[src/rtl/lsu.sv]
`default_nettype none
// ============================================================================
// Module   : lsu
// Purpose  : Memory-stage load/store unit. Accepts one memory op, issues it on a
//            req/gnt/rvalid data port, and returns extended load data to writeback.
// Revision : 1.0 - initial release
// ============================================================================
module lsu #(
  parameter int XLEN = 32
) (
  input  logic            clk,
  input  logic            rst,
  input  logic            ex_valid,
  input  logic            ex_is_load,
  input  logic            ex_is_store,
  input  logic [2:0]      ex_funct3,
  input  logic [XLEN-1:0] ex_addr,
  input  logic [XLEN-1:0] ex_wdata,
  input  logic [4:0]      ex_rd,
  input  logic            flush,
  output logic            lsu_busy,
  output logic            dmem_req,
  output logic            dmem_we,
  output logic [XLEN-1:0] dmem_addr,
  output logic [3:0]      dmem_wstrb,
  output logic [XLEN-1:0] dmem_wdata,
  input  logic            dmem_gnt,
  input  logic            dmem_rvalid,
  input  logic [XLEN-1:0] dmem_rdata,
  output logic            wb_valid,
  output logic [4:0]      wb_rd,
  output logic [XLEN-1:0] wb_data,
  output logic            done,
  output logic            exc_valid,
  output logic [1:0]      exc_code,
  output logic [XLEN-1:0] exc_addr
);

  typedef enum logic [1:0] {
    IDLE = 2'd0,
    REQ  = 2'd1,
    WAIT = 2'd2
  } state_t;

  state_t state, state_nx;

  logic            accept, illegal, misaligned;
  logic [3:0]      st_strb;
  logic [XLEN-1:0] st_data;
  logic [XLEN-1:0] ld_shift, ld_data;

  logic [XLEN-1:0] addr_q, wdata_q, wb_data_q, exc_addr_q;
  logic [3:0]      wstrb_q;
  logic [2:0]      funct3_q;
  logic [1:0]      off_q, exc_code_q;
  logic [4:0]      rd_q, wb_rd_q;
  logic            is_load_q, we_q, kill_q;
  logic            wb_valid_q, done_q, exc_valid_q;

  always_comb begin
    accept     = (state == IDLE) & ex_valid & (ex_is_load | ex_is_store) & ~flush;
    illegal    = (ex_is_load & ex_is_store) | (ex_funct3 == 3'b011) |
                 (ex_funct3[2:1] == 2'b11) | (ex_is_store & (ex_funct3[2:1] == 2'b10));
    misaligned = ((ex_funct3[1:0] == 2'b01) & ex_addr[0]) |
                 ((ex_funct3[1:0] == 2'b10) & (ex_addr[1:0] != 2'b00));

    st_strb = 4'b1111;
    st_data = ex_wdata;
    case (ex_funct3[1:0])
      2'b00: begin
        st_strb = 4'b0001 << ex_addr[1:0];
        st_data = {4{ex_wdata[7:0]}};
      end
      2'b01: begin
        st_strb = 4'b0011 << ex_addr[1:0];
        st_data = {2{ex_wdata[15:0]}};
      end
      default: ;
    endcase

    ld_shift = dmem_rdata >> {off_q, 3'b000};
    case (funct3_q)
      3'b000:  ld_data = {{24{ld_shift[7]}}, ld_shift[7:0]};
      3'b100:  ld_data = {24'h0, ld_shift[7:0]};
      3'b001:  ld_data = {{16{ld_shift[15]}}, ld_shift[15:0]};
      3'b101:  ld_data = {16'h0, ld_shift[15:0]};
      default: ld_data = ld_shift;
    endcase
  end

  always_comb begin
    state_nx = state;
    case (state)
      IDLE: if (accept && !illegal && !misaligned) state_nx = REQ;
      // A grant commits the access even if a flush arrives in the same cycle.
      REQ: begin
        if (dmem_gnt)   state_nx = is_load_q ? WAIT : IDLE;
        else if (flush) state_nx = IDLE;
      end
      WAIT: if (dmem_rvalid) state_nx = IDLE;
      default: state_nx = IDLE;
    endcase
  end

  always_ff @(posedge clk) begin
    if (rst) state <= IDLE;
    else     state <= state_nx;
  end

  always_ff @(posedge clk) begin
    if (rst) begin
      addr_q      <= '0;
      wdata_q     <= '0;
      wstrb_q     <= '0;
      funct3_q    <= '0;
      off_q       <= '0;
      rd_q        <= '0;
      is_load_q   <= 1'b0;
      we_q        <= 1'b0;
      kill_q      <= 1'b0;
      wb_valid_q  <= 1'b0;
      done_q      <= 1'b0;
      exc_valid_q <= 1'b0;
      exc_code_q  <= '0;
      exc_addr_q  <= '0;
      wb_rd_q     <= '0;
      wb_data_q   <= '0;
    end else begin
      wb_valid_q  <= 1'b0;
      done_q      <= 1'b0;
      exc_valid_q <= 1'b0;

      if (accept) begin
        if (illegal || misaligned) begin
          exc_valid_q <= 1'b1;
          exc_code_q  <= illegal ? 2'b11 : (ex_is_load ? 2'b01 : 2'b10);
          exc_addr_q  <= ex_addr;
        end else begin
          addr_q    <= {ex_addr[XLEN-1:2], 2'b00};
          off_q     <= ex_addr[1:0];
          funct3_q  <= ex_funct3;
          rd_q      <= ex_rd;
          is_load_q <= ex_is_load;
          we_q      <= ex_is_store;
          wstrb_q   <= ex_is_store ? st_strb : 4'b0000;
          wdata_q   <= st_data;
          kill_q    <= 1'b0;
        end
      end

      if (state == REQ && dmem_gnt && !is_load_q) done_q <= 1'b1;

      // A killed load still drains its response so the port stays in sync.
      if (state == WAIT) begin
        if (flush) kill_q <= 1'b1;
        if (dmem_rvalid && !(kill_q || flush)) begin
          wb_valid_q <= 1'b1;
          done_q     <= 1'b1;
          wb_rd_q    <= rd_q;
          wb_data_q  <= ld_data;
        end
      end
    end
  end

  assign lsu_busy   = (state != IDLE);
  assign dmem_req   = (state == REQ);
  assign dmem_we    = we_q;
  assign dmem_addr  = addr_q;
  assign dmem_wstrb = wstrb_q;
  assign dmem_wdata = wdata_q;
  assign wb_valid   = wb_valid_q;
  assign wb_rd      = wb_rd_q;
  assign wb_data    = wb_data_q;
  assign done       = done_q;
  assign exc_valid  = exc_valid_q;
  assign exc_code   = exc_code_q;
  assign exc_addr   = exc_addr_q;

endmodule
`default_nettype wire

[config.mk]
export PLATFORM = asap7
export DESIGN_NAME = lsu
export DESIGN_NICKNAME = d
export VERILOG_FILES = /design/src/rtl/lsu.sv
export SDC_FILE = /design/constraint.sdc
export NUM_CORES = 1
export LEC_CHECK = 0
export ABC_AREA = 1
export BUFFER_PORTS_ARGS = -buffer_cell BUFx4_ASAP7_75t_R
export CELL_PAD_IN_SITES_DETAIL_PLACEMENT = 1
export CELL_PAD_IN_SITES_GLOBAL_PLACEMENT = 2
export CORE_ASPECT_RATIO = 0.75
export CORE_MARGIN = 1.2
export CORE_UTILIZATION = 31
export CORNER = TC
export CTS_BUF_LIST = BUFx4_ASAP7_75t_R BUFx8_ASAP7_75t_R
export DETAILED_ROUTE_END_ITERATION = 10
export PLACE_DENSITY_LB_ADDON = 0.1
export SLEW_MARGIN = 0
export SYNTH_ARGS = -nofsm -noshare
export SYNTH_HDL_FRONTEND = slang
export SYNTH_SLANG_ARGS = --single-unit
[constraint.sdc]
# times in ps, capacitances in fF
create_clock -name clk -period 300 [get_ports clk]
set_clock_uncertainty 20 [all_clocks]
set_input_delay 90 -clock clk [delete_from_list [all_inputs] [get_ports clk]]
set_output_delay 90 -clock clk [all_outputs]
set_load 1 [all_outputs]
[asap7_excerpts/config.mk]
# Excerpt of asap7/config.mk
# A value set with ?= is a default, which the design's own settings replace.
export DONT_USE_CELLS          = *x1p*_ASAP7* *xp*_ASAP7*
export DONT_USE_CELLS          += SDF* ICG*
export MIN_ROUTING_LAYER       ?= M2
export MIN_CLK_ROUTING_LAYER   ?= M4
export MAX_ROUTING_LAYER       ?= M7
[asap7_excerpts/tech.lef]
# Excerpt of asap7/lef/asap7_tech_1x_201209.lef
LAYER M1
  TYPE ROUTING ;
  DIRECTION VERTICAL ;
  PITCH 0.036 ;
  WIDTH 0.018 ;
END M1
LAYER M2
  TYPE ROUTING ;
  DIRECTION HORIZONTAL ;
  WIDTH 0.018 ;
  PITCH 0.045 0.036 ;
END M2
LAYER M3
  TYPE ROUTING ;
  DIRECTION VERTICAL ;
  PITCH 0.036 ;
  WIDTH 0.018 ;
END M3
LAYER M4
  TYPE ROUTING ;
  DIRECTION HORIZONTAL ;
  PITCH 0.048 ;
  WIDTH 0.024 ;
END M4
LAYER M5
  TYPE ROUTING ;
  DIRECTION VERTICAL ;
  PITCH 0.048 ;
  WIDTH 0.024 ;
END M5
LAYER M6
  TYPE ROUTING ;
  DIRECTION HORIZONTAL ;
  PITCH 0.064 ;
  WIDTH 0.032 ;
END M6
LAYER M7
  TYPE ROUTING ;
  DIRECTION VERTICAL ;
  PITCH 0.064 ;
  WIDTH 0.032 ;
  TYPE ROUTING ;
  DIRECTION VERTICAL ;
END M7
# Excerpt of asap7/lef/asap7sc7p5t_28_R_1x_220121a.lef
SITE asap7sc7p5t
  CLASS CORE ;
  SIZE 0.054 BY 0.270 ;
END asap7sc7p5t
[asap7_excerpts/setRC.tcl]
# Excerpt of asap7/setRC.tcl
# Resistance in kohm and capacitance in fF, per um of wire. Final timing uses extracted values instead.
set_layer_rc -layer M2 -resistance 4.62311E-02 -capacitance 1.84542E-01
set_layer_rc -layer M3 -resistance 3.63251E-02 -capacitance 1.53955E-01
set_layer_rc -layer M4 -resistance 2.03083E-02 -capacitance 1.89434E-01
set_layer_rc -layer M5 -resistance 1.93005E-02 -capacitance 1.71593E-01
set_layer_rc -layer M6 -resistance 1.18619E-02 -capacitance 1.76146E-01
set_layer_rc -layer M7 -resistance 1.25311E-02 -capacitance 1.47030E-01
set_wire_rc -signal -resistance 3.23151E-02 -capacitance 1.73323E-01
set_wire_rc -clock -resistance 5.13971E-02 -capacitance 1.44549E-01
[asap7_excerpts/cells.lib]
/* Parts of the Liberty data used for synthesis and timing (excerpt, values as in the source). It
   holds, for a selection of cell families, the type with the most total area after synthesis of run
   1. It also covers part of the worst setup path after synthesis of run 1. Some of that path's arcs
   have their delay table, with only the index points near the path's slews and loads. Further
   tables are examples, with their first few index points only. All files have the units and
   conditions of the first. Other cells, attributes and tables are omitted. */
/* asap7/lib/NLDM/asap7sc7p5t_AO_RVT_TT_nldm_211120.lib.gz */
library (asap7sc7p5t_AO_RVT_TT_nldm_211120) {
  delay_model : table_lookup;
  capacitive_load_unit (1,ff);
  leakage_power_unit : "1pW";
  time_unit : "1ps";
  voltage_unit : "1V";
  input_threshold_pct_fall : 50;
  input_threshold_pct_rise : 50;
  nom_temperature : 25;
  nom_voltage : 0.7;
  output_threshold_pct_fall : 50;
  output_threshold_pct_rise : 50;
  slew_lower_threshold_pct_fall : 10;
  slew_lower_threshold_pct_rise : 10;
  slew_upper_threshold_pct_fall : 90;
  slew_upper_threshold_pct_rise : 90;
  operating_conditions (PVT_0P7V_25C) {
    process : 1;
    temperature : 25;
    voltage : 0.7;
  }
  lu_table_template (delay_template_7x7_x1) {
    variable_1 : input_net_transition;
    variable_2 : total_output_net_capacitance;
  }
  cell (AOI21x1_ASAP7_75t_R) {
    area : 0.11664;
    leakage_power () {
      value : 126.959;
    }
    pin (Y) {
      direction : output;
      function : "(!A1 * !B) + (!A2 * !B)";
      timing () {
        related_pin : "A2";
        timing_sense : negative_unate;
        timing_type : combinational;
        cell_rise (delay_template_7x7_x1) {
          index_1 ("20, 40, 80");
          index_2 ("1.44, 2.88, 5.76");
          values ( \
            "17.1697, 22.8172, 33.9947", \
            "21.3561, 27.8388, 39.3208", \
            "27.3163, 35.4464, 48.9634" \
          );
        }
      }
    }
    pin (A1) {
      direction : input;
      capacitance : 1.11252;
    }
    pin (A2) {
      direction : input;
      capacitance : 0.963289;
    }
    pin (B) {
      direction : input;
      capacitance : 1.13437;
    }
  }
}
/* asap7/lib/NLDM/asap7sc7p5t_INVBUF_RVT_TT_nldm_220122.lib.gz */
library (asap7sc7p5t_INVBUF_RVT_TT_nldm_211120) {
  lu_table_template (delay_template_7x7_x1) {
    variable_1 : input_net_transition;
    variable_2 : total_output_net_capacitance;
  }
  cell (BUFx4f_ASAP7_75t_R) {
    area : 0.11664;
    pin (Y) {
      direction : output;
      function : "A";
      timing () {
        related_pin : "A";
        timing_sense : positive_unate;
        timing_type : combinational;
        cell_rise (delay_template_7x7_x1) {
          index_1 ("20, 40");
          index_2 ("5.76, 11.52");
          values ( \
            "24.7324, 30.7449", \
            "29.9432, 36.0322" \
          );
        }
      }
    }
    pin (A) {
      direction : input;
      capacitance : 1.00419;
    }
  }
}
/* asap7/lib/NLDM/asap7sc7p5t_OA_RVT_TT_nldm_211120.lib.gz */
library (asap7sc7p5t_OA_RVT_TT_nldm_211120) {
  lu_table_template (delay_template_7x7_x1) {
    variable_1 : input_net_transition;
    variable_2 : total_output_net_capacitance;
  }
  cell (OAI21x1_ASAP7_75t_R) {
    area : 0.11664;
    leakage_power () {
      value : 140.085;
    }
    pin (Y) {
      direction : output;
      function : "(!A1 * !A2) + (!B)";
      timing () {
        related_pin : "A2";
        timing_sense : negative_unate;
        timing_type : combinational;
        cell_fall (delay_template_7x7_x1) {
          index_1 ("10, 20");
          index_2 ("0.72, 1.44");
          values ( \
            "9.15038, 11.2579", \
            "11.1191, 13.4981" \
          );
        }
      }
    }
    pin (A1) {
      direction : input;
      capacitance : 1.1124;
    }
    pin (A2) {
      direction : input;
      capacitance : 0.952497;
    }
    pin (B) {
      direction : input;
      capacitance : 1.25069;
    }
  }
}
/* asap7/lib/NLDM/asap7sc7p5t_SEQ_RVT_TT_nldm_220123.lib */
library (asap7sc7p5t_SEQ_RVT_TT_nldm_220123) {
  power_lut_template (passive_power_template_7x1) {
    variable_1 : input_transition_time;
  }
  cell (DFFHQNx1_ASAP7_75t_R) {
    area : 0.2916;
    leakage_power () {
      value : 229.737;
    }
    pin (QN) {
      direction : output;
      function : "IQN";
    }
    pin (CLK) {
      direction : input;
      capacitance : 0.474736;
      internal_power () {
        when : "(!D * !QN)";
        fall_power (passive_power_template_7x1) {
          index_1 ("5, 10, 20");
          values ( \
            "0.573837, 0.570405, 0.564506" \
          );
        }
      }
    }
    pin (D) {
      direction : input;
      capacitance : 0.558822;
    }
    ff (IQN,IQNN) {
      clocked_on : "CLK";
      next_state : "!D";
    }
  }
}
/* asap7/lib/NLDM/asap7sc7p5t_SIMPLE_RVT_TT_nldm_211120.lib.gz */
library (asap7sc7p5t_SIMPLE_RVT_TT_nldm_211120) {
  lu_table_template (delay_template_7x7_x1) {
    variable_1 : input_net_transition;
    variable_2 : total_output_net_capacitance;
  }
  cell (AND3x1_ASAP7_75t_R) {
    area : 0.08748;
    pin (Y) {
      direction : output;
      function : "(A * B * C)";
      timing () {
        related_pin : "B";
        timing_sense : positive_unate;
        timing_type : combinational;
        cell_rise (delay_template_7x7_x1) {
          index_1 ("20, 40");
          index_2 ("0.72, 1.44, 2.88, 5.76");
          values ( \
            "26.3619, 30.0796, 36.5231, 48.3377", \
            "30.2558, 34.1009, 40.6426, 52.5282" \
          );
        }
      }
    }
    pin (A) {
      direction : input;
      capacitance : 0.589755;
    }
    pin (B) {
      direction : input;
      capacitance : 0.553015;
    }
    pin (C) {
      direction : input;
      capacitance : 0.55229;
    }
  }
  cell (NAND2x1_ASAP7_75t_R) {
    area : 0.08748;
    leakage_power () {
      value : 91.2355;
    }
    pin (Y) {
      direction : output;
      function : "(!A) + (!B)";
    }
    pin (A) {
      direction : input;
      capacitance : 0.990183;
    }
    pin (B) {
      direction : input;
      capacitance : 0.990331;
    }
  }
  cell (NOR2x1_ASAP7_75t_R) {
    area : 0.08748;
    leakage_power () {
      value : 82.0628;
    }
    pin (Y) {
      direction : output;
      function : "(!A * !B)";
      timing () {
        related_pin : "B";
        timing_sense : negative_unate;
        timing_type : combinational;
        cell_rise (delay_template_7x7_x1) {
          index_1 ("20, 40");
          index_2 ("0.72, 1.44, 2.88");
          values ( \
            "12.2779, 15.8252, 21.623", \
            "15.6756, 20.4139, 27.8606" \
          );
        }
      }
    }
    pin (A) {
      direction : input;
      capacitance : 1.00136;
    }
    pin (B) {
      direction : input;
      capacitance : 1.01718;
    }
  }
}
Word level (Yosys, flattened, before mapping)
Cells that the tools add are included.

word-level totals
  register bits after elaboration = 155
  input bits = 112
  output and inout bits = 145
  logic and storage cells = 92

cells by class
  eq/ne operators = 13
  shifts and indexed selects = 3
  mux-type cells = 21
  bitwise logic cells = 16
  reduce and logical (&&, ||, !) cells = 22

operators with widths
  operator             count
  $pmux 32 s4          1
  $pmux 32 s2          1
  $shr 32x5->32        1
  $mux 2               7
  $mux 1               9
  $eq 2x2->1 const B   4
  $pmux 4 s2           1
  $and 1x1->1          7
  $eq 3x3->1 const B   2
  $pmux 2 s3           1
  $reduce_and 2->1     3
  $logic_and 1x1->1    5
  $or 1x1->1           5
  $eq 2x1->1 const B   2
  $logic_not 1->1      4
  $logic_not 2->1      2
  $mux 4               1
  $not 1->1            4
  $reduce_bool 2->1    2
  $reduce_or 2->1      2
  $shl 1x2->4 const A  1
  $shl 2x2->4 const A  1
  $eq 3x1->1 const B   1
  $eq 3x2->1 const B   1
  other kinds (6)      7

Longest topological paths before layout
Gate-level depths: netlist of run 1.

  depth after elaboration = 9
  mapped depth = 10
  mapped depth without buffers = 8

Least setup slack after synthesis of run 1
OpenSTA, ideal clock, no wires.

  kind = input -> register
  from = input port ex_addr[0]
  to = register exc_addr_q[17] (netlist: exc_addr[17])
  library setup time = 20.6 ps
  data arrival time = 269.3 ps
  required time = 259.4 ps
  setup slack = -9.9 ps
  stages on the path = 8
  path buffers = 3
  cell sequence = BUFx3 -> AND3x1 -> NOR2x1 -> AOI21x1 -> BUFx4f -> BUFx6f -> OAI21x1 -> NOR2x1

between the ends
  cells in the longest elaborated chain, start to end = 5
  elaborated cells between the ends (all ways) = 6
  those cells by class = bitwise (3); reduce/logical (3)

RTL lines
  element                                RTL line  text
  start, declared                        17        input logic [XLEN-1:0] ex_addr,
  $reduce_bool 2->1                      65        ((ex_funct3[1:0] == 2'b10) & (ex_addr[1:0] != 2'b00));
  $and 1x1->1                            65
  $or 1x1->1 (*)                         64        misaligned = ((ex_funct3[1:0] == 2'b01) & ex_addr[0]) |
  $logic_or 1x1->1 (*)                   134       if (illegal || misaligned) begin
  $reduce_and 2->1 (no source line) (*)  n/a
  end signal, assigned                   137       exc_addr_q <= ex_addr;
  end, declared                          52        logic [XLEN-1:0] addr_q, wdata_q, wb_data_q, exc_addr_q;

Mark *: on every way between the ends. The rest lies on a longest branch, timed or not.
A chain may end at the register's enable or synchronous reset.

Worst setup path in the final report of run 1
  from = register state[0]
  to = output port lsu_busy

between the ends
  cells in the longest elaborated chain, start to end = 1

RTL lines
  element                 RTL line  text
  start, declared         45        state_t state, state_nx;
  start signal, assigned  107       else state <= state_nx;
  $reduce_bool 2->1       166       assign lsu_busy = (state != IDLE);
  end, declared           21        output logic lsu_busy,

Every way passes these cells.

The excerpt's cells in the synthesized netlist of run 1
instances and area
  cell                           count  total area (um^2)
  DFFHQNx1                       155    45.198
  OAI21x1                        157    18.312
  AOI21x1                        126    14.697
  NAND2x1                        114    9.973
  NOR2x1                         107    9.360
  AND3x1                         7      0.612
  BUFx4f                         3      0.350
  types not in the excerpt (16)  374    25.690
  total                          1043   124.192

Cell delays on the worst setup path before layout of run 1
OpenSTA, ideal clock, no wires.

launch
  kind = input -> register
  input arrival = 90.0 ps

arc by arc
  cell     arc      edges         input transition (ps)  load (fF)  cell delay (ps)  output arrival (ps)
  BUFx3    A -> Y   rise -> rise  0.0                    6.98       21.9             111.9
  AND3x1   B -> Y   rise -> rise  24.5                   2.01       33.5             145.4
  NOR2x1   B -> Y   rise -> fall  23.7                   3.00       21.5             166.9
  AOI21x1  A2 -> Y  fall -> rise  26.1                   2.69       23.6             190.4
  BUFx4f   A -> Y   rise -> rise  32.0                   8.07       30.3             220.7
  BUFx6f   A -> Y   rise -> rise  22.1                   9.10       25.1             245.9
  OAI21x1  A2 -> Y  rise -> fall  17.8                   1.01       11.6             257.5
  NOR2x1   B -> Y   fall -> rise  22.0                   0.56       11.8             269.3

at the end point
  data arrival time = 269.3 ps
  required time = 259.4 ps
  setup slack = -9.9 ps

==> results of run 1 <==
stage by stage:
stage	worst slack, ps	utilization (%)
after floorplan	0.865	-
after global placement	-24.8	39.7
after detailed placement	-27.2	39.7
after CTS	-1.22	40.9
after global routing	-5.67	41.0
final	5.16	41.0
cells in the final DEF, fill, tap and decap left out:
master / n
BUFx6f: 18
INVx2: 11
AND3x1: 6
AOI21x1: 126
BUFx4: 255
INVx3: 1
INVx1: 180
NOR3x2: 1
NOR2x2: 5
OA21x2: 27
OR2x2: 1
DFFHQNx2: 1
TIELOx1: 2
AO21x1: 36
NOR2x1: 103
DFFHQNx1: 154
BUFx3: 44
NAND2x2: 2
AOI22x1: 7
BUFx8: 23
BUFx10: 2
BUFx24: 3
NAND2x1: 114
OAI21x1: 157
BUFx4f: 1
OR3x1: 3
AND3x4: 1
AOI211x1: 7
AND2x2: 25
cell families (layout without fill, tap and decap cells):
kind of cell,count (synthesis),count (layout),share of synthesized area [%]
AO/OA/AOI/OAI,360,360,33.1
buffers and inverters,266,538,11.7
AND/OR/NAND/NOR,261,261,18.7
flip-flops,155,155,36.4
other,1,2,0.0352
power groups by stage:
stage | clock, uW | sequential [uW] | combinational [uW]
2_1_floorplan | 0 | 661 | 159
3_3_place_gp | 0 | 662 | 265
3_5_place_dp | 0 | 662 | 265
4_1_cts | 505 | 641 | 266
5_1_grt | 527 | 640 | 277
6_report | 494 | 641 | 262
worst max path at each step:
stage | to | depth (start not counted)
floorplan | off_q[0] | 9
global placement | exc_addr[1] | 8
detailed placement | exc_addr[1] | 8
CTS | lsu_busy | 3
global route | lsu_busy | 3
finish | lsu_busy | 3
flip-flops by register name, summed over array words and instances (netlist names):
name        cells
dmem_wdata     32
off_q           2
wb_rd           5
exc_addr       32
dmem_we         1
dmem_addr      30
is_load_q       1
rd_q            5
state           2
exc_valid       1
wb_valid        1
wb_data        32
kill_q          1
dmem_wstrb      4
funct3_q        3
exc_code        2
done            1
per-layer routing:
metal | vias to the layer above | routed length, um | track usage (%)
M2 | 4867 | 1480 | 19.3
M6 | 0 | 0 | 0
M3 | 379 | 1390 | 14.2
M7 | - | 0 | 0
M5 | 0 | 246 | 3.78
M1 | 3779 | - | -
M4 | 190 | 258 | 3.68
cell type report:
class / instances / area share (%)
Clock inverter: 2 / 0.0726
Inverter: 190 / 5.27
Multi-Input combinational cell: 621 / 40.3
Sequential cell: 155 / 28.1
Clock buffer: 26 / 2.70
Tie cell: 2 / 0.0545
Tap cell: 126 / 2.29
Timing Repair Buffer: 320 / 21.2
timing repair:
| item | in CTS | in global routing |
|---|---|---|
| resized for setup | 5 | 2 |
| setup buffers | 3 | 1 |
| setup endpoints to repair | 2 | 10 |
| pin swaps | 1 | 1 |
==> reports/results.md, run 1 <==
| Group | Metric | This run |
|---|---|---|
| pwr | Combinational share of power | 18.7% |
| cells and area | Final cell area excluding filler cells | 161 um2 |
| cts | CTS tree | done |
| pwr | Lkg Pwr | 0.166 uW |
| sta | Achievable clock frequency | 3390 MHz |
| yosys | Cell types with the largest area share after synthesis | DFFHQNx1 (36%), OAI21x1 (15%), AOI21x1 (12%), NAND2x1 (8.0%), NOR2x1 (7.5%) |
| floorplan | Floorplan die area | 503 um2 |
| floorplan | Total core area | 392 um2 |
| sta | Post-layout min period | 295 ps |
| placement | Number of port buffers | 254 |
| setup path | Startpoint Class | register |
| cts | Number of buffers between clock root and the deepest sink | 2 |
| cts | Clock-pin transition on the worst setup and hold timing paths | 16 ps |
| sta | Period Utilization, post-route | 98.3% |
| cts | Number of H-tree levels | 4 |
| cts | Num Clock Sinks | 155 |
| floorplan | Initial standard-cell utilization of the core | 31.7% |
| cells and area | Number of fill cells | 2,524 |
| cts | Hold-fix buffer count after cts | 0 |
| cells and area | Final net count | 1,419 |
| global route | Via count of the first global-routing pass | 9,157 |
| yosys | Async S/R FF share, synth | 0% |
| yosys | Ys flop type | DFFHQNx1 |
| cells and area | Multi-input gate area in the final layout | 64.7 um2 |
| sta | Max transition margin | 70.4% |
| detailed routing | Via count of the routed design | 9,215 |
| setup path | Cell depth of the worst flop-to-flop path | 5 |
| cells and area | P&R area growth vs syn | 29.3% |
| yosys | Most used standard cell by instance count after synthesis | INVx1 |
| setup path | Critical path class | register to output port |
| pwr | Sw Share | 26.3% |
| floorplan | Width of the die | 25.5 um |
| yosys | Count of synthesis-stage warnings from yosys | 1 |
| pwr | Total power per unit cell area | 8700 nW/um2 |
| setup path | Launch point of the critical path | state[0] |
| status | Outcome | completed |
| cells and area | Reg area | 45.2 um2 |
| worst hold path | End point of the worst hold path | wb_rd[3] |
| yosys | Post-synthesis sequential area ratio | 36.4% |
| floorplan | Top-Level Pins | 257 |
| pwr | Clk network pwr share | 35.4% |
| detailed routing | Pre-Repair DR Iteration Count | 4 |
| worst hold path | Class of the worst hold path | register to register |
| yosys | Fraction of post-synthesis cell area in the top cell type by area | 36.4% |
| setup path | Worst flop-to-flop path startpoint | state[0] |
| setup path | CP peak stage delay | 67 ps |
| sta | Setup violation total in the final timing report | 0 |
| pwr | Cell internal pwr | 1030 uW |
| pwr | VDD IR-drop max | 0.00386 V |
| sta | Final Max Slew Viols | 0 |
| yosys | Post-synthesis sequential element count | 155 |
| placement | Placement-stage cell area | 156 um2 |
| cells and area | Share of layout cells above drive strength 1 | 32.0% |
| flow run | MaxCap Viol Count | 0 |
| detailed routing | Number of DRC markers in iteration 0 | 75 |
| setup path | CP Max Fanout | 4 |
| setup path | Family with the most delay on the worst path | flip-flops |
| setup path | Kind of end point of the critical path | output port |
| cells and area | Final Non-Filler Cells | 1,442 |
| cts | Number of CTS-inserted buffers | 17 |
| setup path | Total buffers and inverters traversed by the critical path | 2 |
| yosys | Synthesized cell area | 124 um2 |
| setup path | End of the worst register-to-register path | exc_valid |
| worst hold path | Cell count of the worst hold path | 1 |
| sta | Setup Total Neg Slack | 0 ps |
| yosys | Number of different library cells in the post-synthesis netlist | 23 |
| yosys | Top cells by count, synth | INVx1 (185), OAI21x1 (157), DFFHQNx1 (155) |
| sta | Count of final hold-check violations | 0 |
| detailed routing | WL/cell | 2.34 um |
| detailed routing | Number of remaining DRC errors | 0 |
| global route | Largest net degree at the start of global routing | 41 |
| detailed routing | Post-DRT Antenna Nets | 0 |
| setup path | R2R setup slack | 8 ps |
| cells and area | Number of diodes added for antenna fixing | 0 |
| placement | Final HPWL from detailed placement | 2630 um |
| sta | Unrepaired setup endpoints after global routing | yes |
| sta | Slew at the pin with the worst max-slew slack | 94.6 ps |
| cts | Insertion delay of the later-clocked pin in the worst-skew pair | 65 ps |
| floorplan | Chip height | 19.7 um |
| sta | Worst hold margin | 32.9 ps |
| detailed routing | Via density | 6.39 |
| worst hold path | Hold_sp | wb_rd[3] |
| placement | Instance count after placement with tap cells included | 1,411 |
| detailed routing | Overall routed net length | 3370 um |
| global route | Combined global-route utilization of all metal layers | 8.27% |
| yosys | Avg Cell Area, Syn | 0.119 um2 |
| setup path | Critical Path RT | 190 ps |
| pwr | Power consumption | 1400 uW |
| pwr | Sequential Power Share | 45.9% |
| setup path | Cell chain of the critical path | AND2x2 > INVx2 > BUFx6f |
| floorplan | Standard-cell row count | 63 |
| yosys | Largest area contributor in the netlist | DFFHQNx1 |
| setup path | CP arrival | 185 ps |
| global route | Grt ovf | 0 |
| setup path | Library cell contributing the largest single delay on the critical path | DFFHQNx1 |
| global route | First-pass GRT wire length | 5120 um |
| pwr | Reported net switching power | 368 uW |
| placement | Final RePlAce weighted congestion | 0.536 |
| cts | Root Driver | BUFx8 |
| yosys | Gate count after technology mapping | 1,043 |
(Power assumes the default switching activity.)
==> run 2, diff against run 1 <==
--- a/config.mk
+++ b/config.mk
@@ -15,6 +15,7 @@
 export CORNER = TC
 export CTS_BUF_LIST = BUFx4_ASAP7_75t_R BUFx8_ASAP7_75t_R
 export DETAILED_ROUTE_END_ITERATION = 10
+export MAX_ROUTING_LAYER = M5
 export PLACE_DENSITY_LB_ADDON = 0.1
 export SLEW_MARGIN = 0
 export SYNTH_ARGS = -nofsm -noshare
==> run 2 against run 1 <==
Compared with the run above:
- sequential cell count is the same
- die area unchanged
- sequential share of layout area is 0.089 points lower
- non-clock buffer count is 3 higher
- worst hold slack is essentially flat
- register-to-register slack better by 13 ps
- first-iteration DRC count decreased by 24%
- critical path type unchanged
- critical endpoint unchanged
==> reports/results.md, run 2 (synthesized netlist as in run 1, its figures left out) <==
| Group | Metric | This run |
|---|---|---|
| cells and area | Multi-input gate area in the final layout | 64.7 um2 |
| cts | Number of H-tree levels | 4 |
| floorplan | Standard-cell row count | 63 |
| floorplan | Top-Level Pins | 257 |
| pwr | Total power per unit cell area | 8770 nW/um2 |
| pwr | Lkg Pwr | 0.167 uW |
| sta | Post-layout min period | 292 ps |
| detailed routing | Number of DRC markers in iteration 0 | 57 |
| sta | Unrepaired setup endpoints after global routing | yes |
| placement | Final RePlAce weighted congestion | 0.565 |
| floorplan | Width of the die | 25.5 um |
| setup path | Critical Path RT | 190 ps |
| setup path | End of the worst register-to-register path | dmem_we |
| floorplan | Chip height | 19.7 um |
| global route | Grt ovf | 0 |
| cells and area | Final cell area excluding filler cells | 161 um2 |
| detailed routing | Via count of the routed design | 9,239 |
| sta | Final Max Slew Viols | 0 |
| cells and area | Number of diodes added for antenna fixing | 0 |
| cells and area | Number of fill cells | 2,513 |
| detailed routing | Post-DRT Antenna Nets | 0 |
| cells and area | Fin util | 41.1% |
| worst hold path | Hold_sp | wb_rd[1] |
| placement | Number of port buffers | 254 |
| worst hold path | Class of the worst hold path | register to register |
| sta | Period Utilization, post-route | 97.3% |
| floorplan | Initial standard-cell utilization of the core | 31.7% |
| cts | Insertion delay of the later-clocked pin in the worst-skew pair | 66 ps |
| cts | Hold-fix buffer count after cts | 0 |
| global route | Largest net degree at the start of global routing | 42 |
| floorplan | Total core area | 392 um2 |
| setup path | Launch point of the critical path | state[0] |
| sta | Max transition margin | 69.8% |
| detailed routing | Overall routed net length | 3360 um |
| cts | Number of buffers between clock root and the deepest sink | 2 |
| setup path | R2R setup slack | 21 ps |
| detailed routing | WL/cell | 2.32 um |
| setup path | Worst flop-to-flop path startpoint | state[0] |
| setup path | CP arrival | 182 ps |
| global route | First-pass GRT wire length | 5130 um |
| sta | Achievable clock frequency | 3430 MHz |
| cts | Root Driver | BUFx8 |
| pwr | Power consumption | 1410 uW |
| detailed routing | Number of remaining DRC errors | 0 |
| sta | Count of final hold-check violations | 0 |
| setup path | Kind of end point of the critical path | output port |
| setup path | Critical path class | register to output port |
| placement | Final HPWL from detailed placement | 2630 um |
| setup path | Startpoint Class | register |
| setup path | Cell depth of the worst flop-to-flop path | 6 |
| cells and area | Final net count | 1,422 |
| floorplan | Floorplan die area | 503 um2 |
| detailed routing | Pre-Repair DR Iteration Count | 2 |
| sta | Setup violation total in the final timing report | 0 |
| cts | Clock-pin transition on the worst setup and hold timing paths | 18 ps |
| setup path | CP Max Fanout | 4 |
| sta | Slew at the pin with the worst max-slew slack | 96.8 ps |
| flow run | MaxCap Viol Count | 0 |
| cts | Num Clock Sinks | 155 |
| placement | Placement-stage cell area | 156 um2 |
| cells and area | P&R area growth vs syn | 29.8% |
| worst hold path | End point of the worst hold path | wb_rd[1] |
| cells and area | Reg area | 45.2 um2 |
| cells and area | Most common cell after layout, fill and taps aside | BUFx4 |
| global route | Via count of the first global-routing pass | 9,160 |
| detailed routing | Via density | 6.38 |
| cts | CTS tree | done |
| cts | Number of CTS-inserted buffers | 17 |
| pwr | VDD IR-drop max | 0.00319 V |
| global route | Combined global-route utilization of all metal layers | 10.7% |
| cells and area | Top library cells by usage in the layout, fill and taps aside | BUFx4 (252), INVx1 (180), OAI21x1 (157), DFFHQNx1 (154), AOI21x1 (126) |
| worst hold path | Cell count of the worst hold path | 1 |
| cells and area | Share of layout cells above drive strength 1 | 32.3% |
| status | Outcome | completed |
[run 2: cell count changes in the layout (fill, tap and decap cells not counted), sizes merged]
cell,change
CKINVDC,+1
BUF,-2
INV,+8
[run 2: where the power goes]
| part | switching, uW | total, uW | internal, uW |
|---|---|---|---|
| Sequential | 4.59 | 638 | 634 |
| Combinational | 146 | 261 | 115 |
| Clock | 257 | 514 | 256 |
| Total | 408 | 1410 | 1000 |
[run 2: area by class of cell]
class | instances | area share (%)
timing repair buffer | 323 | 21.2
inverter | 190 | 5.26
clock buffer | 21 | 2.28
tap | 126 | 2.28
multi-input combinational | 621 | 40.1
tie | 2 | 0.0543
clock inverter | 11 | 0.778
sequential | 155 | 28.1
[run 2: how the worst max path moves through the flow]
stage                       end  slack [ps]  depth (start not counted)
finish                 lsu_busy           8                          3
global route           dmem_req          -3                          3
floorplan              off_q[0]         0.9                          9
CTS                    lsu_busy           2                          3
global placement    exc_addr[1]         -25                          8
detailed placement  exc_code[1]         -31                          8
[run 2: layer usage]
layer,vias up,track usage [%],wire [um],share of wire [%]
M7,-,-,0,0
M6,0,-,0,0
M5,0,3.49,229,6.8
M4,194,3.17,224,6.7
M3,380,14.7,1430,42
M2,4876,19.4,1480,44
M1,3789,-,-,-
[run 2: metrics by stage]
| step | instances | setup WS (ps) | TNS [ps] | hold WS, ps |
|---|---|---|---|---|
| floorplan | 1044 | 0.865 | 0 | 31.4 |
| global placement | 1414 | -25.2 | -2376 | 32.8 |
| detailed placement | 1414 | -31.1 | -2788 | 33.5 |
| CTS | 1449 | 1.64 | 0 | 29.3 |
| global route | 1449 | -2.64 | -4.53 | 28.4 |
| finish | 1449 | 8.12 | 0 | 32.8 |
[run 2: worst max-delay path, cell delays in order (launching register included)]
cell and delay, ps:
DFFHQNx1 64, AND2x2 29, INVx2 7, BUFx6f 15
[run 2: what timing repair did]
item	4_1_cts	5_1_grt
gates resized for setup	4	2
setup buffers	3	0
endpoints found under the setup margin	2	10
pin swaps	1	1
==> run 3, diff against run 2 <==
--- a/config.mk
+++ b/config.mk
@@ -5,13 +5,12 @@
 export SDC_FILE = /design/constraint.sdc
 export NUM_CORES = 1
 export LEC_CHECK = 0
-export ABC_AREA = 1
 export BUFFER_PORTS_ARGS = -buffer_cell BUFx4_ASAP7_75t_R
 export CELL_PAD_IN_SITES_DETAIL_PLACEMENT = 1
 export CELL_PAD_IN_SITES_GLOBAL_PLACEMENT = 2
 export CORE_ASPECT_RATIO = 0.75
 export CORE_MARGIN = 1.2
-export CORE_UTILIZATION = 31
+export CORE_UTILIZATION = 30
 export CORNER = TC
 export CTS_BUF_LIST = BUFx4_ASAP7_75t_R BUFx8_ASAP7_75t_R
 export DETAILED_ROUTE_END_ITERATION = 10
==> run 3 against run 2 <==
Compared with the run above:
- the run now ends with negative setup slack unresolved
- synthesized cell count fell by 18%
- final cell count fell by 13%
- area after synthesis fell by 15%
- largest power group unchanged
- maximum frequency fell by 7.3%
- setup slack got worse by 23 ps
- critical path depth rose by 5
- die area fell by 11%
- via count fell by 6.9%
- register-to-register slack got worse by 35 ps
- first-iteration DRC count rose to 2.8 times the previous value
- sequential power rose by 3%
==> reports/results.md, run 3 <==
| Group | Metric | This run |
|---|---|---|
| status | Outcome | finished, violations left |
| status | Failing checks | negative setup slack |
| pwr | Lkg Pwr | 0.164 uW |
| cells and area | Number of diodes added for antenna fixing | 0 |
| pwr | Reported net switching power | 348 uW |
| setup path | Worst flop-to-flop path startpoint | state[0] |
| cts | Insertion delay of the later-clocked pin in the worst-skew pair | 66 ps |
| worst hold path | Class of the worst hold path | register to register |
| yosys | Count of synthesis-stage warnings from yosys | 1 |
| cts | Root Driver | BUFx8 |
| detailed routing | Post-DRT Antenna Nets | 0 |
| floorplan | Floorplan die area | 448 um2 |
| yosys | Gate count after technology mapping | 853 |
| setup path | Cell depth of the worst flop-to-flop path | 8 |
| yosys | Post-synthesis sequential area ratio | 42.8% |
| worst hold path | Hold_sp | wb_data[4] |
| global route | Largest net degree at the start of global routing | 45 |
| cells and area | Share of layout cells above drive strength 1 | 55.6% |
| pwr | Cell internal pwr | 1040 uW |
| cts | CTS tree | done |
| yosys | Ys flop type | DFFHQNx1 |
| detailed routing | Overall routed net length | 3200 um |
| floorplan | Standard-cell row count | 59 |
| cells and area | P&R area growth vs syn | 36.7% |
| sta | Post-layout min period | 315 ps |
| sta | Unrepaired setup endpoints after global routing | yes |
| setup path | R2R setup slack | -15 ps |
| pwr | Total power per unit cell area | 9640 nW/um2 |
| setup path | Critical path class | register to register |
| detailed routing | Wire length on M3 | 1280 um |
| pwr | Combinational share of power | 16.8% |
| global route | First-pass GRT wire length | 4700 um |
| pwr | Clk network pwr share | 36.1% |
| pwr | Sw Share | 25.0% |
| yosys | Async S/R FF share, synth | 0% |
| sta | PnR worst setup slack | -14.9 ps |
| sta | Setup Total Neg Slack | -701 ps |
| detailed routing | Via count of the routed design | 8,600 |
| detailed routing | WL/cell | 2.53 um |
| sta | Worst hold margin | 38.7 ps |
| setup path | CP peak stage delay | 57 ps |
| setup path | Kind of end point of the critical path | register |
| setup path | Library cell contributing the largest single delay on the critical path | DFFHQNx1 |
| yosys | Most used standard cell by instance count after synthesis | INVx1 |
| detailed routing | Number of DRC markers in iteration 0 | 157 |
| detailed routing | Pre-Repair DR Iteration Count | 4 |
| cts | Hold-fix buffer count after cts | 0 |
| yosys | Number of different library cells in the post-synthesis netlist | 27 |
| setup path | End of the worst register-to-register path | dmem_addr[22] |
| placement | Final RePlAce weighted congestion | 0.598 |
| yosys | Top cells by count, synth | INVx1 (164), DFFHQNx1 (155), OA211x2 (132) |
| sta | Period Utilization, post-route | 105% |
| detailed routing | M4 Wirelength | 234 um |
| floorplan | Total core area | 344 um2 |
| global route | Grt ovf | 0 |
| floorplan | Initial standard-cell utilization of the core | 30.7% |
| detailed routing | Number of remaining DRC errors | 0 |
| setup path | Cell chain of the critical path | BUFx3 > NAND2x2 > OR4x1 > OR4x2 > BUFx6f > BUFx12f > OR2x2 > OA211x2 |
| yosys | Avg Cell Area, Syn | 0.124 um2 |
| cts | Number of buffers between clock root and the deepest sink | 2 |
| global route | Via count of the first global-routing pass | 8,075 |
| placement | Final HPWL from detailed placement | 2380 um |
| yosys | Fraction of post-synthesis cell area in the top cell type by area | 42.8% |
| detailed routing | Via density | 6.80 |
| floorplan | Width of the die | 24.1 um |
| setup path | Critical Path RT | 340 ps |
| detailed routing | M2 wire length | 1470 um |
| cells and area | Most common cell after layout, fill and taps aside | BUFx4 |
| flow run | MaxCap Viol Count | 0 |
| setup path | CP Max Fanout | 13 |
| yosys | Post-synthesis sequential element count | 155 |
| cells and area | Final net count | 1,245 |
| worst hold path | End point of the worst hold path | wb_data[4] |
| cts | Clock-pin transition on the worst setup and hold timing paths | 18 ps |
| sta | Achievable clock frequency | 3180 MHz |
| cts | Num Clock Sinks | 155 |
| sta | Final Max Slew Viols | 0 |
| placement | Number of port buffers | 254 |
| cts | Number of H-tree levels | 4 |
| yosys | Largest area contributor in the netlist | DFFHQNx1 |
| cts | Number of CTS-inserted buffers | 17 |
| global route | Combined global-route utilization of all metal layers | 11.1% |
| setup path | CP arrival | 355 ps |
| sta | Slew at the pin with the worst max-slew slack | 66.0 ps |
| sta | Max transition margin | 79.4% |
| pwr | VDD IR-drop max | 0.00402 V |
| pwr | Power consumption | 1390 uW |
| yosys | Synthesized cell area | 106 um2 |
| floorplan | Chip height | 18.6 um |
| yosys | Cell types with the largest area share after synthesis | DFFHQNx1 (43%), OA211x2 (15%), INVx1 (6.8%), NAND2x1 (5.8%), AO21x1 (4.6%) |
| sta | Setup violation total in the final timing report | 73 |
| setup path | Startpoint Class | register |
| cells and area | Top library cells by usage in the layout, fill and taps aside | BUFx4 (254), INVx1 (160), DFFHQNx1 (154), OA211x2 (132), NAND2x1 (68) |
| sta | Count of final hold-check violations | 0 |
| worst hold path | Cell count of the worst hold path | 1 |
| pwr | Sequential Power Share | 47.1% |
| floorplan | Top-Level Pins | 257 |
-- run 3: cell count changes after synthesis, sizes merged, moves of 14 or more --
cell / before / now
INV: 190 / 164
AND2: 25 / 42
OA21: 27 / 45
OR2: 1 / 50
NAND2: 116 / 70
OA211: 0 / 132
AO21: 36 / 56
BUF: 76 / 62
NOR2: 108 / 11
OAI21: 157 / 0
AO22: 0 / 16
AOI21: 126 / 1
-- run 3: how the worst max path moves through the flow --
stage	from	to	slack (ps)	cells after the start
6_report	state[0]	dmem_addr[22]	-15	8
5_1_grt	state[0]	dmem_addr[25]	-24	8
4_1_cts	state[0]	dmem_addr[22]	-12	8
3_5_place_dp	ex_is_load	dmem_wstrb[0]	-71	7
3_3_place_gp	ex_is_load	dmem_wstrb[0]	-69	7
2_1_floorplan	ex_funct3[0]	dmem_wdata[26]	-29	8
-- run 3: cells by family after synthesis --
kind of cell | after synthesis | share of synthesized area (%)
flops | 155 | 42.8
buf+inv | 226 | 11.4
other cells | 1 | 0.0415
simple gates | 200 | 16.7
compound gates | 270 | 28.8
xor+xnor | 1 | 0.152
-- run 3: what timing repair did --
action / 4_1_cts / 5_1_grt
setup endpoints to repair: 50 / 99
pin swaps: 6 / 6
gates resized for setup: 37 / 13
setup buffers: 6 / 4
cloned: 4 / 2
-- run 3: power by group through the flow --
stage                     Sequential, uW  Combinational, uW  Clock (uW)
after floorplan                      676                126           0
after global placement               677                227           0
after detailed placement             677                227           0
after CTS                            655                233         514
after global routing                 655                247         533
final                                655                233         501
-- run 3: worst max-delay path, delay by kind of cell, from the launching register on --
family | cells | cell delay [ps]
AO/OA/AOI/OAI | 1 | 34
flip-flops | 1 | 57
buffers and inverters | 3 | 71
AND/OR/NAND/NOR | 4 | 121
-- run 3: final cells by class --
class / count / area (um2)
well taps: 118 / 3.44
multi-input cells: 471 / 48.8
tie cells: 2 / 0.0875
flip-flops and latches: 155 / 45.2
fillers: 2165 / 200
clock buffers: 23 / 3.88
clock inverters: 9 / 0.758
repair buffers: 322 / 34.8
inverters: 164 / 7.26
-- run 3: metal layers --
metal	vias up	global-route usage (%)	share of wire [%]
M7	-	-	0
M6	0	-	0
M5	0	3.75	6.9
M4	207	3.39	7.3
M3	435	13.9	40
M2	4571	21.1	46
M1	3387	-	-
-- run 3: per-stage QoR --
stage	util (%)	cell area, um2	std cells	setup WS, ps
3_3_place_gp	39.5	136	1217	-69.1
2_1_floorplan	-	107	854	-29.4
5_1_grt	41.9	144	1264	-23.7
6_report	41.9	144	1264	-14.9
3_5_place_dp	39.5	136	1217	-70.8
4_1_cts	41.5	143	1259	-12.4
